--- config.mk ---
export PLATFORM = asap7
export DESIGN_NAME = axil_reg_bank_flat
export DESIGN_NICKNAME = d
export VERILOG_FILES = /design/src/rtl/axil_reg_bank_pkg.sv /design/src/rtl/axil_reg_bank_if.sv /design/src/rtl/axil_reg_bank.sv /design/src/flat_wrapper.sv
export SDC_FILE = /design/constraint.sdc
export NUM_CORES = 1
export LEC_CHECK = 0
export ABC_AREA = 0
export BUFFER_PORTS_ARGS = -buffer_cell BUFx2_ASAP7_75t_R
export CAP_MARGIN = 20
export CORE_MARGIN = 1
export CORE_UTILIZATION = 40
export CORNER = BC
export DETAILED_ROUTE_END_ITERATION = 10
export GPL_TIMING_DRIVEN = 0
export PLACE_DENSITY = 0.73
export SETUP_SLACK_MARGIN = 2.0
export SKIP_CTS_REPAIR_TIMING = 1
export SLEW_MARGIN = 20
export SYNTH_ARGS = -nofsm -noshare
export SYNTH_HDL_FRONTEND = slang
export SYNTH_SLANG_ARGS = --single-unit
--- constraint.sdc ---
# times in ps, capacitances in fF
create_clock -name clk_i -period 360 [get_ports clk_i]
set_clock_uncertainty 15 [all_clocks]
set_input_delay 0 -clock clk_i [delete_from_list [all_inputs] [get_ports clk_i]]
set_output_delay 0 -clock clk_i [all_outputs]
set_load 1 [all_outputs]
--- src/rtl/axil_reg_bank_pkg.sv ---
// Shared types, response codes and helpers for the AXI4-Lite register bank.
package axil_reg_bank_pkg;

  localparam int ADDR_WIDTH = 32;
  localparam int DATA_WIDTH = 32;
  localparam int STRB_WIDTH = DATA_WIDTH / 8;

  localparam logic [1:0] AXI_RESP_OKAY   = 2'b00;
  localparam logic [1:0] AXI_RESP_SLVERR = 2'b10;

  typedef struct packed {
    logic [ADDR_WIDTH-1:0] addr;
    logic [2:0]            prot;
  } axi_ax_t;

  typedef struct packed {
    logic [DATA_WIDTH-1:0] data;
    logic [STRB_WIDTH-1:0] strb;
  } axi_w_t;

  typedef struct packed {
    logic [1:0] resp;
  } axi_b_t;

  typedef struct packed {
    logic [DATA_WIDTH-1:0] data;
    logic [1:0]            resp;
  } axi_r_t;

  typedef struct packed {
    axi_ax_t aw;
    logic    aw_valid;
    axi_w_t  w;
    logic    w_valid;
    logic    b_ready;
    axi_ax_t ar;
    logic    ar_valid;
    logic    r_ready;
  } axi_req_t;

  typedef struct packed {
    logic   aw_ready;
    logic   w_ready;
    axi_b_t b;
    logic   b_valid;
    logic   ar_ready;
    axi_r_t r;
    logic   r_valid;
  } axi_resp_t;

  typedef enum logic [0:0] {WR_IDLE = 1'b0, WR_RESP = 1'b1} wr_state_t;
  typedef enum logic [0:0] {RD_IDLE = 1'b0, RD_RESP = 1'b1} rd_state_t;

  // Byte-lane merge: lanes with strb set take the new byte, others keep the old one.
  function automatic logic [DATA_WIDTH-1:0] apply_strb(
    input logic [DATA_WIDTH-1:0] old_v,
    input logic [DATA_WIDTH-1:0] new_v,
    input logic [STRB_WIDTH-1:0] strb
  );
    logic [DATA_WIDTH-1:0] res;
    res = old_v;
    for (int b = 0; b < STRB_WIDTH; b++) begin
      if (strb[b]) res[8*b +: 8] = new_v[8*b +: 8];
    end
    return res;
  endfunction

endpackage

--- src/rtl/axil_reg_bank_if.sv ---
// AXI4-Lite request/response bundle between an upstream master and the register bank.
// Handshake rule on every channel: a transfer happens on the posedge where valid and
// ready are both high; once valid is raised, the payload stays stable until that edge.
interface axil_reg_bank_if;
  import axil_reg_bank_pkg::*;

  axi_req_t  req;
  axi_resp_t resp;

  modport master (output req, input resp);
  modport slave  (input req, output resp);
endinterface

--- src/rtl/axil_reg_bank.sv ---
// AXI4-Lite slave register bank: NUM_REGS control words with byte strobes,
// per-register write pulses and SLVERR on out-of-range accesses.
module axil_reg_bank
  import axil_reg_bank_pkg::*;
#(
  parameter int                    NUM_REGS  = 8,
  parameter logic [ADDR_WIDTH-1:0] BASE_ADDR = '0,
  parameter logic [DATA_WIDTH-1:0] RESET_VAL = '0
) (
  input  logic                                clk_i,
  input  logic                                rst_i,
  axil_reg_bank_if.slave                      axi,
  output logic [NUM_REGS-1:0][DATA_WIDTH-1:0] reg_o,
  output logic [NUM_REGS-1:0]                 wr_pulse_o,
  output wr_state_t                           wr_state_o,
  output rd_state_t                           rd_state_o
);

  localparam int IDX_W = (NUM_REGS > 1) ? $clog2(NUM_REGS) : 1;
  localparam logic [ADDR_WIDTH:0] END_ADDR =
    {1'b0, BASE_ADDR} + (ADDR_WIDTH+1)'(4 * NUM_REGS);

  // One extra address bit so a bank at the top of the map cannot wrap.
  function automatic logic addr_hit(input logic [ADDR_WIDTH-1:0] a);
    return (a >= BASE_ADDR) && ({1'b0, a} < END_ADDR);
  endfunction

  function automatic logic [IDX_W-1:0] addr_idx(input logic [ADDR_WIDTH-1:0] a);
    logic [ADDR_WIDTH-1:0] off;
    off = a - BASE_ADDR;
    return IDX_W'(off >> 2);
  endfunction

  wr_state_t                           wr_state;
  rd_state_t                           rd_state;
  logic                                aw_held, w_held;
  logic [ADDR_WIDTH-1:0]               aw_addr_q;
  logic [DATA_WIDTH-1:0]               w_data_q;
  logic [STRB_WIDTH-1:0]               w_strb_q;
  logic                                b_valid_q;
  logic [1:0]                          b_resp_q;
  logic                                r_valid_q;
  logic [DATA_WIDTH-1:0]               r_data_q;
  logic [1:0]                          r_resp_q;
  logic [NUM_REGS-1:0][DATA_WIDTH-1:0] reg_q;
  logic [NUM_REGS-1:0]                 pulse_q;

  logic                  aw_ready, w_ready, ar_ready;
  logic                  aw_hs, w_hs, ar_hs, commit;
  logic [ADDR_WIDTH-1:0] wr_addr;
  logic [DATA_WIDTH-1:0] wr_data;
  logic [STRB_WIDTH-1:0] wr_strb;
  logic                  wr_hit, rd_hit;
  logic [IDX_W-1:0]      wr_idx, rd_idx;
  axi_resp_t             resp_d;
  logic                  unused_prot;

  assign aw_ready = (wr_state == WR_IDLE) && !aw_held;
  assign w_ready  = (wr_state == WR_IDLE) && !w_held;
  assign ar_ready = (rd_state == RD_IDLE);

  assign aw_hs = axi.req.aw_valid && aw_ready;
  assign w_hs  = axi.req.w_valid  && w_ready;
  assign ar_hs = axi.req.ar_valid && ar_ready;

  // A held beat wins over the live bus, so AW and W may arrive in either order.
  assign wr_addr = aw_held ? aw_addr_q : axi.req.aw.addr;
  assign wr_data = w_held  ? w_data_q  : axi.req.w.data;
  assign wr_strb = w_held  ? w_strb_q  : axi.req.w.strb;
  assign commit  = (wr_state == WR_IDLE) && (aw_held || aw_hs) && (w_held || w_hs);

  assign wr_hit = addr_hit(wr_addr);
  assign wr_idx = addr_idx(wr_addr);
  assign rd_hit = addr_hit(axi.req.ar.addr);
  assign rd_idx = addr_idx(axi.req.ar.addr);

  assign unused_prot = ^{axi.req.aw.prot, axi.req.ar.prot};

  // Write FSM: latch AW/W independently, commit once both are present, then hold B.
  always_ff @(posedge clk_i) begin
    if (rst_i) begin
      wr_state  <= WR_IDLE;
      aw_held   <= 1'b0;
      w_held    <= 1'b0;
      aw_addr_q <= '0;
      w_data_q  <= '0;
      w_strb_q  <= '0;
      b_valid_q <= 1'b0;
      b_resp_q  <= AXI_RESP_OKAY;
    end else begin
      case (wr_state)
        WR_IDLE: begin
          if (aw_hs) begin
            aw_held   <= 1'b1;
            aw_addr_q <= axi.req.aw.addr;
          end
          if (w_hs) begin
            w_held   <= 1'b1;
            w_data_q <= axi.req.w.data;
            w_strb_q <= axi.req.w.strb;
          end
          if (commit) begin
            wr_state  <= WR_RESP;
            b_valid_q <= 1'b1;
            b_resp_q  <= wr_hit ? AXI_RESP_OKAY : AXI_RESP_SLVERR;
          end
        end
        WR_RESP: begin
          if (axi.req.b_ready) begin
            wr_state  <= WR_IDLE;
            b_valid_q <= 1'b0;
            aw_held   <= 1'b0;
            w_held    <= 1'b0;
          end
        end
        default: wr_state <= WR_IDLE;
      endcase
    end
  end

  // Register array and write pulses update on the commit edge together.
  always_ff @(posedge clk_i) begin
    if (rst_i) begin
      reg_q   <= {NUM_REGS{RESET_VAL}};
      pulse_q <= '0;
    end else begin
      pulse_q <= '0;
      if (commit && wr_hit) begin
        for (int i = 0; i < NUM_REGS; i++) begin
          if (wr_idx == IDX_W'(i)) begin
            reg_q[i]   <= apply_strb(reg_q[i], wr_data, wr_strb);
            pulse_q[i] <= 1'b1;
          end
        end
      end
    end
  end

  // Read FSM: capture the pre-edge register value on AR, hold R until accepted.
  always_ff @(posedge clk_i) begin
    if (rst_i) begin
      rd_state  <= RD_IDLE;
      r_valid_q <= 1'b0;
      r_data_q  <= '0;
      r_resp_q  <= AXI_RESP_OKAY;
    end else begin
      case (rd_state)
        RD_IDLE: begin
          if (ar_hs) begin
            rd_state  <= RD_RESP;
            r_valid_q <= 1'b1;
            r_data_q  <= rd_hit ? reg_q[rd_idx] : '0;
            r_resp_q  <= rd_hit ? AXI_RESP_OKAY : AXI_RESP_SLVERR;
          end
        end
        RD_RESP: begin
          if (axi.req.r_ready) begin
            rd_state  <= RD_IDLE;
            r_valid_q <= 1'b0;
          end
        end
        default: rd_state <= RD_IDLE;
      endcase
    end
  end

  // Pack the response bundle from the state above.
  always_comb begin
    resp_d          = '0;
    resp_d.aw_ready = aw_ready;
    resp_d.w_ready  = w_ready;
    resp_d.b.resp   = b_resp_q;
    resp_d.b_valid  = b_valid_q;
    resp_d.ar_ready = ar_ready;
    resp_d.r.data   = r_data_q;
    resp_d.r.resp   = r_resp_q;
    resp_d.r_valid  = r_valid_q;
  end

  assign axi.resp   = resp_d;
  assign reg_o      = reg_q;
  assign wr_pulse_o = pulse_q;
  assign wr_state_o = wr_state;
  assign rd_state_o = rd_state;

endmodule

--- src/flat_wrapper.sv ---
// flat-port wrapper written by rule: the top's interface ports become plain ports
module axil_reg_bank_flat import axil_reg_bank_pkg::*;
#(
  parameter int                    NUM_REGS  = 8,
  parameter logic [ADDR_WIDTH-1:0] BASE_ADDR = '0,
  parameter logic [DATA_WIDTH-1:0] RESET_VAL = '0
)
  (clk_i, rst_i, reg_o, wr_pulse_o, wr_state_o, rd_state_o, axi_req, axi_resp);
  axil_reg_bank_if axi_i ();
  input  logic clk_i;
  input  logic rst_i;
  output logic [NUM_REGS-1:0][DATA_WIDTH-1:0] reg_o;
  output logic [NUM_REGS-1:0] wr_pulse_o;
  output wr_state_t wr_state_o;
  output rd_state_t rd_state_o;
  input wire logic [$bits(axi_i.req)-1:0] axi_req;
  output wire logic [$bits(axi_i.resp)-1:0] axi_resp;
  assign axi_i.req = axi_req;
  assign axi_resp = axi_i.resp;
  axil_reg_bank #(.NUM_REGS(NUM_REGS), .BASE_ADDR(BASE_ADDR), .RESET_VAL(RESET_VAL)) u_core (.clk_i(clk_i), .rst_i(rst_i), .axi(axi_i), .reg_o(reg_o), .wr_pulse_o(wr_pulse_o), .wr_state_o(wr_state_o), .rd_state_o(rd_state_o));
endmodule
==> metrics.txt, run 1 <==
via count 24765; # diodes 0; I/O pins 420; critical-path cell list INVx1, BUFx3, AND3x1, AOI22x1, BUFx2, OR5x1, BUFx6f, BUFx12f, OAI21x1, OA21x2; clk slew on worst S/H paths 17 ps; Starting Density 40.5%; port buffer count 404; Post-Syn Area 275 sq um; CTS tree built; largest net degree at the start of global routing 25; synthesized instance count 2150; RSZ-0062 raised after global routing false; Final Hold Fails 0; total gr overflow 0; Tightest Pin Transition 74.1 ps; Core Util, Final 52.0%; HPWL after DPL 7030 microns; Synth cell types 28; Design Area, Final 353 sq um; Die Wd 28.2 microns; CP Launch Type flip-flop; final worst-path cycle share 81.3%; routed length per placed instance 2.87 microns; P per Cell Area 9720 nW/um^2; H-tree levels 1; synthesized flop and latch total 370; worst setup margin 67.4 ps; vias in the first global route 19680; Clock Latency Late Sink 73 ps; setup tns final 0 ps; slew margin rel. 76.8%; CP max FO 10; standard-cell rows 96; Synth warnings 1; DR DRC count 0; Clock Path Buffers 3; # setup viols final 0; minimum clock period 293 ps; worst path bufs/invs 5; Peak VDD IR 0.00449 V; GRT Util Overall 12.5%; GPL Wtd Cong 0.632; cell family with most CP delay buffers and inverters; crit-path max cell delay 42 ps; Hold Path Class input pin to flip-flop; sequential share of the synthesized area 39.2%; via/cell ratio 7.57; Final Net Count 3134; Finished Layout Cells 3273; DR pass1 iterations 5; status complete, no violations; ratio of cells with drive above 1 in the final layout 54.7%; Layout Area Growth over Synthesis 28.2%; MaxCap Viol Count 0; Die Y 28.2 microns; Sink Count 370; Worst EP arrival 337 ps; CTS Buf Count 21; dpl cells 2796; Pleak 259 nW; mean post-synth cell area 0.128 sq um; first-pass GRT wire length 12200 microns; final WL 9400 microns; Crit Path Class flip-flop to flip-flop; slowest CP cell DFFHQNx1; Antenna Nets Post-Route 0; dpl ws 76.0 ps; CTS root buf BUFx8; Iter 0 DRT Violations 564; Req. time, crit path 404 ps; Worst Setup End Kind flip-flop; Peak Freq 3420 MHz; fin. max-slew vios 0; core box area 679 sq um; Post-Place Cell Area 312 sq um; die area 797 sq um
==> through the flow <==
step                power, mW  hold slack (ps)
global route             3.48             1.16
finish                   3.43             1.36
floorplan                2.02            -5.89
detailed placement       2.13             8.00
global placement         2.12             7.22
CTS                      3.28            -70.7
==> worst paths after layout <==
kind                            depth (start not counted)  slack, ps                from                  to
worst max-delay path                                   10         67      u_core.aw_held   u_core.reg_o[214]
worst min-delay path                                    6          1               rst_i   u_core.reg_o[132]
worst max register to register                         10         67      u_core.aw_held   u_core.reg_o[214]
worst min register to register                          1         27  u_core.b_resp_q[1]  u_core.b_resp_q[1]
==> layout make-up <==
| type | instances | area, sq um |
|---|---|---|
| tie cells | 2 | 0.0875 |
| well taps | 241 | 7.03 |
| flip-flops and latches | 370 | 108 |
| repair buffers | 847 | 61.7 |
| plain buffers | 233 | 25.0 |
| clock inverters | 7 | 1.06 |
| inverters | 324 | 14.2 |
| fillers | 3399 | 326 |
| multi-input cells | 1222 | 128 |
| clock buffers | 27 | 7.64 |
==> logic make-up after synthesis <==
| kind of cell | share of synthesized area, % |
|---|---|
| AND/OR/NAND/NOR | 14.1 |
| AO/OA/AOI/OAI | 32.4 |
| other | 0.0159 |
| flip-flops | 39.2 |
| buffers and inverters | 14.3 |
==> cells in the final DEF (no fill, tap or decap), types with 2 or more instances in the layout <==
cell / instances
BUFx24: 2
NAND2x1: 230
AND3x1: 3
BUFx6f: 33
BUFx16f: 18
TIELOx1: 2
AO221x1: 4
DFFHQNx1: 370
OAI21x1: 256
BUFx12f: 29
OR5x1: 35
INVx3: 3
OA21x2: 266
OA211x2: 226
AO21x1: 6
BUFx3: 10
BUFx4f: 4
BUFx8: 3
AND4x1: 14
NOR3x1: 2
BUFx2: 1008
AO221x2: 2
INVx8: 2
OR3x1: 71
AO32x1: 32
OR4x1: 16
AND2x2: 47
NOR2x1: 8
AOI211x1: 2
INVx1: 322
==> cells in the mapped netlist, drive strengths merged <==
cell    count  share of area, %
OR4        16              0.59
DFFHQN    370                39
OAI21     256                11
OA211     226               9.6
OR3        71               2.3
NOR3        2              0.12
AND4       14              0.52
AOI211      2              0.13
AO221       6              0.33
INV       324               5.2
AO32       32               1.4
AND3        3             0.095
AOI22       1             0.053
NAND2     230               7.3
AOI21       1             0.042
AO21        6              0.19
TIELO       1             0.016
NOR2        8              0.25
BUF       233               9.1
OR5        35               1.5
OA21      266               9.9
AND2       47               1.5
==> registers in the layout, indices dropped and copies added, names as in the netlist <==
signal,count
u_core.r_valid_q,1
u_core.w_held,1
u_core.w_strb_q,4
u_core.aw_addr_q,30
u_core.rd_state_o,1
u_core.r_resp_q,1
u_core.b_resp_q,1
u_core.aw_held,1
u_core.wr_pulse_o,8
u_core.w_data_q,32
u_core.reg_o,256
u_core.wr_state_o,1
u_core.r_data_q,32
u_core.b_valid_q,1
==> layer usage <==
metal | GRT usage (%) | routed length (microns) | vias up | part of all wire (%)
M5 | 3.38 | 365 | 2 | 3.9
M1 | - | - | 8983 | -
M6 | 0 | 0 | 2 | 0
M2 | 28.3 | 3250 | 13363 | 35
M3 | 24.9 | 4620 | 2047 | 49
M7 | 0 | 3 | - | 0.032
M4 | 4.53 | 1160 | 368 | 12
==> power breakdown <==
part | internal [mW] | switching [mW] | leakage [nW]
Combinational | 0.287 | 0.314 | 190
Sequential | 1.59 | 0.0270 | 60.8
Clock | 0.616 | 0.593 | 8.29
Total | 2.50 | 0.934 | 259
==> worst reg2reg max path, stage by stage (launching register included) <==
cell and delay, ps:
DFFHQNx1 42, INVx1 20, BUFx3 25, AND3x1 27, AOI22x1 17, BUFx2 30
OR5x1 37, BUFx6f 22, BUFx12f 20, OAI21x1 7, OA21x2 17
No activity file was read; power rests on OpenSTA's default activity.
==> run 2: changes to the inputs <==
Settings changed: PLACE_DENSITY 0.73 to 0.76.
Clock period 360 ps to 260 ps, I/O delays scaled along.
==> run 2 against run 1 <==
Effect of this change:
- the flow now finishes with violations (negative setup slack)
- combinational power grew 38%
- non-clock buffer count grew 83
- register-to-register slack lost 89 ps
- critical path depth is the same
- hold slack gained 4.9 ps
- die area is the same
- via count grew 1.4%
- global-route usage is essentially flat
- worst setup slack lost 89 ps
- sequential power grew 38%
- power grew 39%
- critical endpoint is now u_core.reg_o[246]
- largest cell class unchanged
==> metrics.txt, run 2 (synthesis results as in run 1) <==
Pleak 283 nW; Post-Place Cell Area 312 sq um; # diodes 0; final WL 9580 microns; Global Route M4 Usage 4.32%; CP Launch Type flip-flop; dpl ws -23.6 ps; M2 usage 28.4%; vias in the first global route 19914; Peak Freq 3560 MHz; Req. time, crit path 304 ps; Design Area, Final 364 sq um; Worst EP arrival 325 ps; Antenna Nets Post-Route 0; crit-path max cell delay 47 ps; CP max FO 8; commonest cells after routing, fill and taps aside BUFx2, DFFHQNx1, INVx1, OA21x2, OAI21x1; Peak VDD IR 0.00645 V; Hold Path Class input pin to flip-flop; ratio of cells with drive above 1 in the final layout 56.0%; Worst Setup End Kind flip-flop; DR pass1 iterations 4; number of flip-flops in the largest register 256; first-pass GRT wire length 12200 microns; H-tree levels 1; Final Net Count 3217; CTS tree built; RR Startpoint u_core.aw_held; clk slew on worst S/H paths 14 ps; Starting Density 40.5%; Layout Area Growth over Synthesis 32.4%; via/cell ratio 7.48; CTS Buf Count 21; I/O pins 420; Tightest Pin Transition 77.4 ps; RSZ-0062 raised after global routing true; slew margin rel. 75.8%; core box area 679 sq um; standard-cell rows 96; Sink Count 370; Die Y 28.2 microns; via count 25116; HPWL after DPL 7060 microns; P per Cell Area 13100 nW/um^2; most crowded layer after global routing M2; status complete, but fails checks; routed length per placed instance 2.85 microns; crit-path most repeated cell BUFx6f; failing checks negative setup slack; fin. max-slew vios 0; M3 GRT Util 25.2%; Iter 0 DRT Violations 589; slowest CP cell DFFHQNx1; largest net degree at the start of global routing 25; DR DRC count 0; Die Wd 28.2 microns; # setup viols final 247; worst setup margin -21.2 ps; GRT Util Overall 12.5%; Clock Latency Late Sink 71 ps; critical-path cell list INVx2, BUFx6f, AND3x1, AOI22x1, BUFx3, OR5x1, BUFx6f, BUFx12f, OAI21x1, OA21x2; MaxCap Viol Count 0; crit path from u_core.aw_held; Clock Path Buffers 3; port buffer count 404; Final Hold Fails 0; minimum clock period 281 ps; GPL Wtd Cong 0.621; total gr overflow 0; most common cell after layout, fill and taps aside BUFx2; Hold Path Origin axi_req[0]; CTS root buf BUFx8; final worst-path cycle share 108%; Crit Path Class flip-flop to flip-flop; die area 797 sq um
run 2: per-stage QoR:
stage               total power, mW  cells  util [%]  hold slack, ps  setup TNS, ps
floorplan                      2.80   2151         -           -5.89              0
global placement               2.94   2796      45.9            7.17          -1741
detailed placement             2.95   2796      45.9            7.50          -2241
CTS                            4.56   2833      47.2           -69.6          -2945
global route                   4.83   3359      53.7            4.84          -3488
finish                         4.76   3359      53.7            6.26          -2217
run 2: final timing paths:
| check | cells after the start | slack (ps) | to |
|---|---|---|---|
| max | 10 | -21 | u_core.reg_o[246] |
| min | 9 | 6 | u_core.r_valid_q |
| max reg2reg | 10 | -21 | u_core.reg_o[246] |
| min reg2reg | 1 | 27 | u_core.r_resp_q[1] |
run 2: final cells by class:
cell class	count	area, sq um
fillers	3253	315
multi-input cells	1222	128
flip-flops and latches	370	108
repair buffers	930	72.3
plain buffers	233	26.0
inverters	324	14.2
clock buffers	31	8.12
well taps	241	7.03
clock inverters	6	0.525
tie cells	2	0.0875
run 2: per-layer routing:
layer / share of wire (%) / routed length (microns)
M2: 34 / 3280
M3: 50 / 4750
M4: 12 / 1180
M5: 3.7 / 359
M6: 0 / 0
M7: 0.073 / 7
run 2: report_power, final:
group	internal (mW)	total (mW)	switching, mW
clock network	0.888	1.68	0.794
logic	0.397	0.829	0.432
registers	2.21	2.24	0.0381
run 2: worst max-delay path, delay by kind of cell (launching register included):
family / cells / cell delay (ps)
compound gates: 3 / 46
buf+inv: 5 / 94
flops: 1 / 47
simple gates: 2 / 57
==> run 3: changes to the inputs <==
Settings changed: PLACE_DENSITY 0.76 to 0.74.
==> run 3 against run 2 <==
Effect of this change:
- the run still ends with negative setup slack unresolved
- cell count is 2.1% higher
- worst setup slack improved by 0.12 ps
- wire length up 1.1%
- clock power about the same
- final area rose by 2.5%
- first-iteration DRC count decreased by 15%
- non-clock buffer count increased by 70
- sequential share of layout area is 0.73 points lower
- largest cell class unchanged
==> metrics.txt, run 3 (synthesis results as in run 1) <==
status complete, but fails checks; failing checks negative setup slack; Tightest Pin Transition 79.9 ps; CP Launch Type flip-flop; clk slew on worst S/H paths 17 ps; most common cell after layout, fill and taps aside BUFx2; MaxCap Viol Count 0; top routing layer in use M7; final WL 9680 microns; GPL Wtd Cong 0.617; Starting Density 40.5%; Die Wd 28.2 microns; standard-cell rows 96; Pleak 301 nW; Sink Count 370; M2 WL 3290 microns; first-pass GRT wire length 12200 microns; Clock Latency Late Sink 72 ps; Core Util, Final 55.0%; # setup viols final 250; via count 25658; # diodes 0; P per Cell Area 12800 nW/um^2; vias in the first global route 19750; total gr overflow 0; Crit Path Class flip-flop to flip-flop; routed length per placed instance 2.82 microns; ratio of cells with drive above 1 in the final layout 56.9%; Worst Setup End Kind flip-flop; CP max FO 7; Die Y 28.2 microns; CTS tree built; via/cell ratio 7.48; CTS root buf BUFx8; commonest cells after routing, fill and taps aside BUFx2, DFFHQNx1, INVx1, OA21x2, OAI21x1; dpl cells 2796; die area 797 sq um; DR WL M3 4700 microns; Final Hold Fails 0; largest net degree at the start of global routing 25; fin. max-slew vios 0; RSZ-0062 raised after global routing true; Finished Layout Cells 3429; Hold Path Class input pin to flip-flop; minimum clock period 281 ps; final worst-path cycle share 108%; Clock Path Buffers 3; Antenna Nets Post-Route 0; I/O pins 420; CTS Buf Count 21; GRT Util Overall 12.6%; WL M4 1270 microns; Worst EP arrival 326 ps; Iter 0 DRT Violations 503; HPWL after DPL 7030 microns; Peak Freq 3560 MHz; worst setup margin -21.0 ps; Layout Area Growth over Synthesis 35.7%; slew margin rel. 75.0%; Final Net Count 3288; DR DRC count 0; H-tree levels 1; DR pass1 iterations 4; number of flip-flops in the largest register 256; Peak VDD IR 0.00619 V; port buffer count 404; Req. time, crit path 305 ps; core box area 679 sq um
[run 3: cell types whose count changed in the layout (fill, tap and decap cells not counted), moves of 2 or more]
cell    change
BUFx3       +3
BUFx4       +8
BUFx6f     +42
BUFx12      +2
BUFx4f     +18
INVx6       -2
[run 3: area by class of cell]
cell class	instances	area, sq um
multi-input cells	1223	128
repair buffers	1000	81.7
tie cells	2	0.0875
inverters	324	14.2
clock inverters	5	0.642
well taps	241	7.03
fillers	3393	305
flip-flops and latches	370	108
clock buffers	31	8.16
plain buffers	233	25.6
[run 3: where the power goes]
part           leakage, nW  switching [mW]  internal [mW]
Combinational          232           0.434          0.395
Clock                 8.41           0.798          0.892
Sequential            60.8          0.0378           2.21
Total                  301            1.27           3.49
[run 3: metrics by stage]
stage / setup TNS (ps) / power [mW] / cell area (sq um) / hold slack (ps) / worst slack, ps
2_1_floorplan: 0 / 2.80 / 275 / -5.89 / 2.35
3_3_place_gp: -1862 / 2.94 / 312 / 7.20 / -21.4
5_1_grt: -4681 / 4.84 / 374 / 3.03 / -24.6
3_5_place_dp: -2357 / 2.95 / 312 / 7.62 / -23.8
4_1_cts: -2760 / 4.56 / 321 / -69.7 / -23.1
6_report: -3425 / 4.76 / 374 / 4.86 / -21.0
[run 3: layer usage]
metal	up-vias	GRT usage, %
M1	9297	-
M5	4	3.30
M7	-	0
M2	13691	28.2
M6	2	0
M3	2262	25.2
M4	402	4.57
[run 3: worst paths after layout]
check / endpoint / slack, ps / from / cells after the start
setup reg to reg: u_core.reg_o[247] / -21 / u_core.aw_held / 9
hold / removal: u_core.w_data_q[12] / 5 / axi_req[55] / 8
hold reg to reg: u_core.r_resp_q[1] / 27 / u_core.r_resp_q[1] / 1
setup / recovery: u_core.reg_o[247] / -21 / u_core.aw_held / 9
[run 3: worst max-delay path: stages (launching register included)]
cell and delay [ps]:
DFFHQNx1 48, INVx2 14, OR5x1 34, AO221x2 38
BUFx6f 21, OR5x1 32, BUFx6f 19, BUFx3 17
OAI21x1 6, OA21x2 17
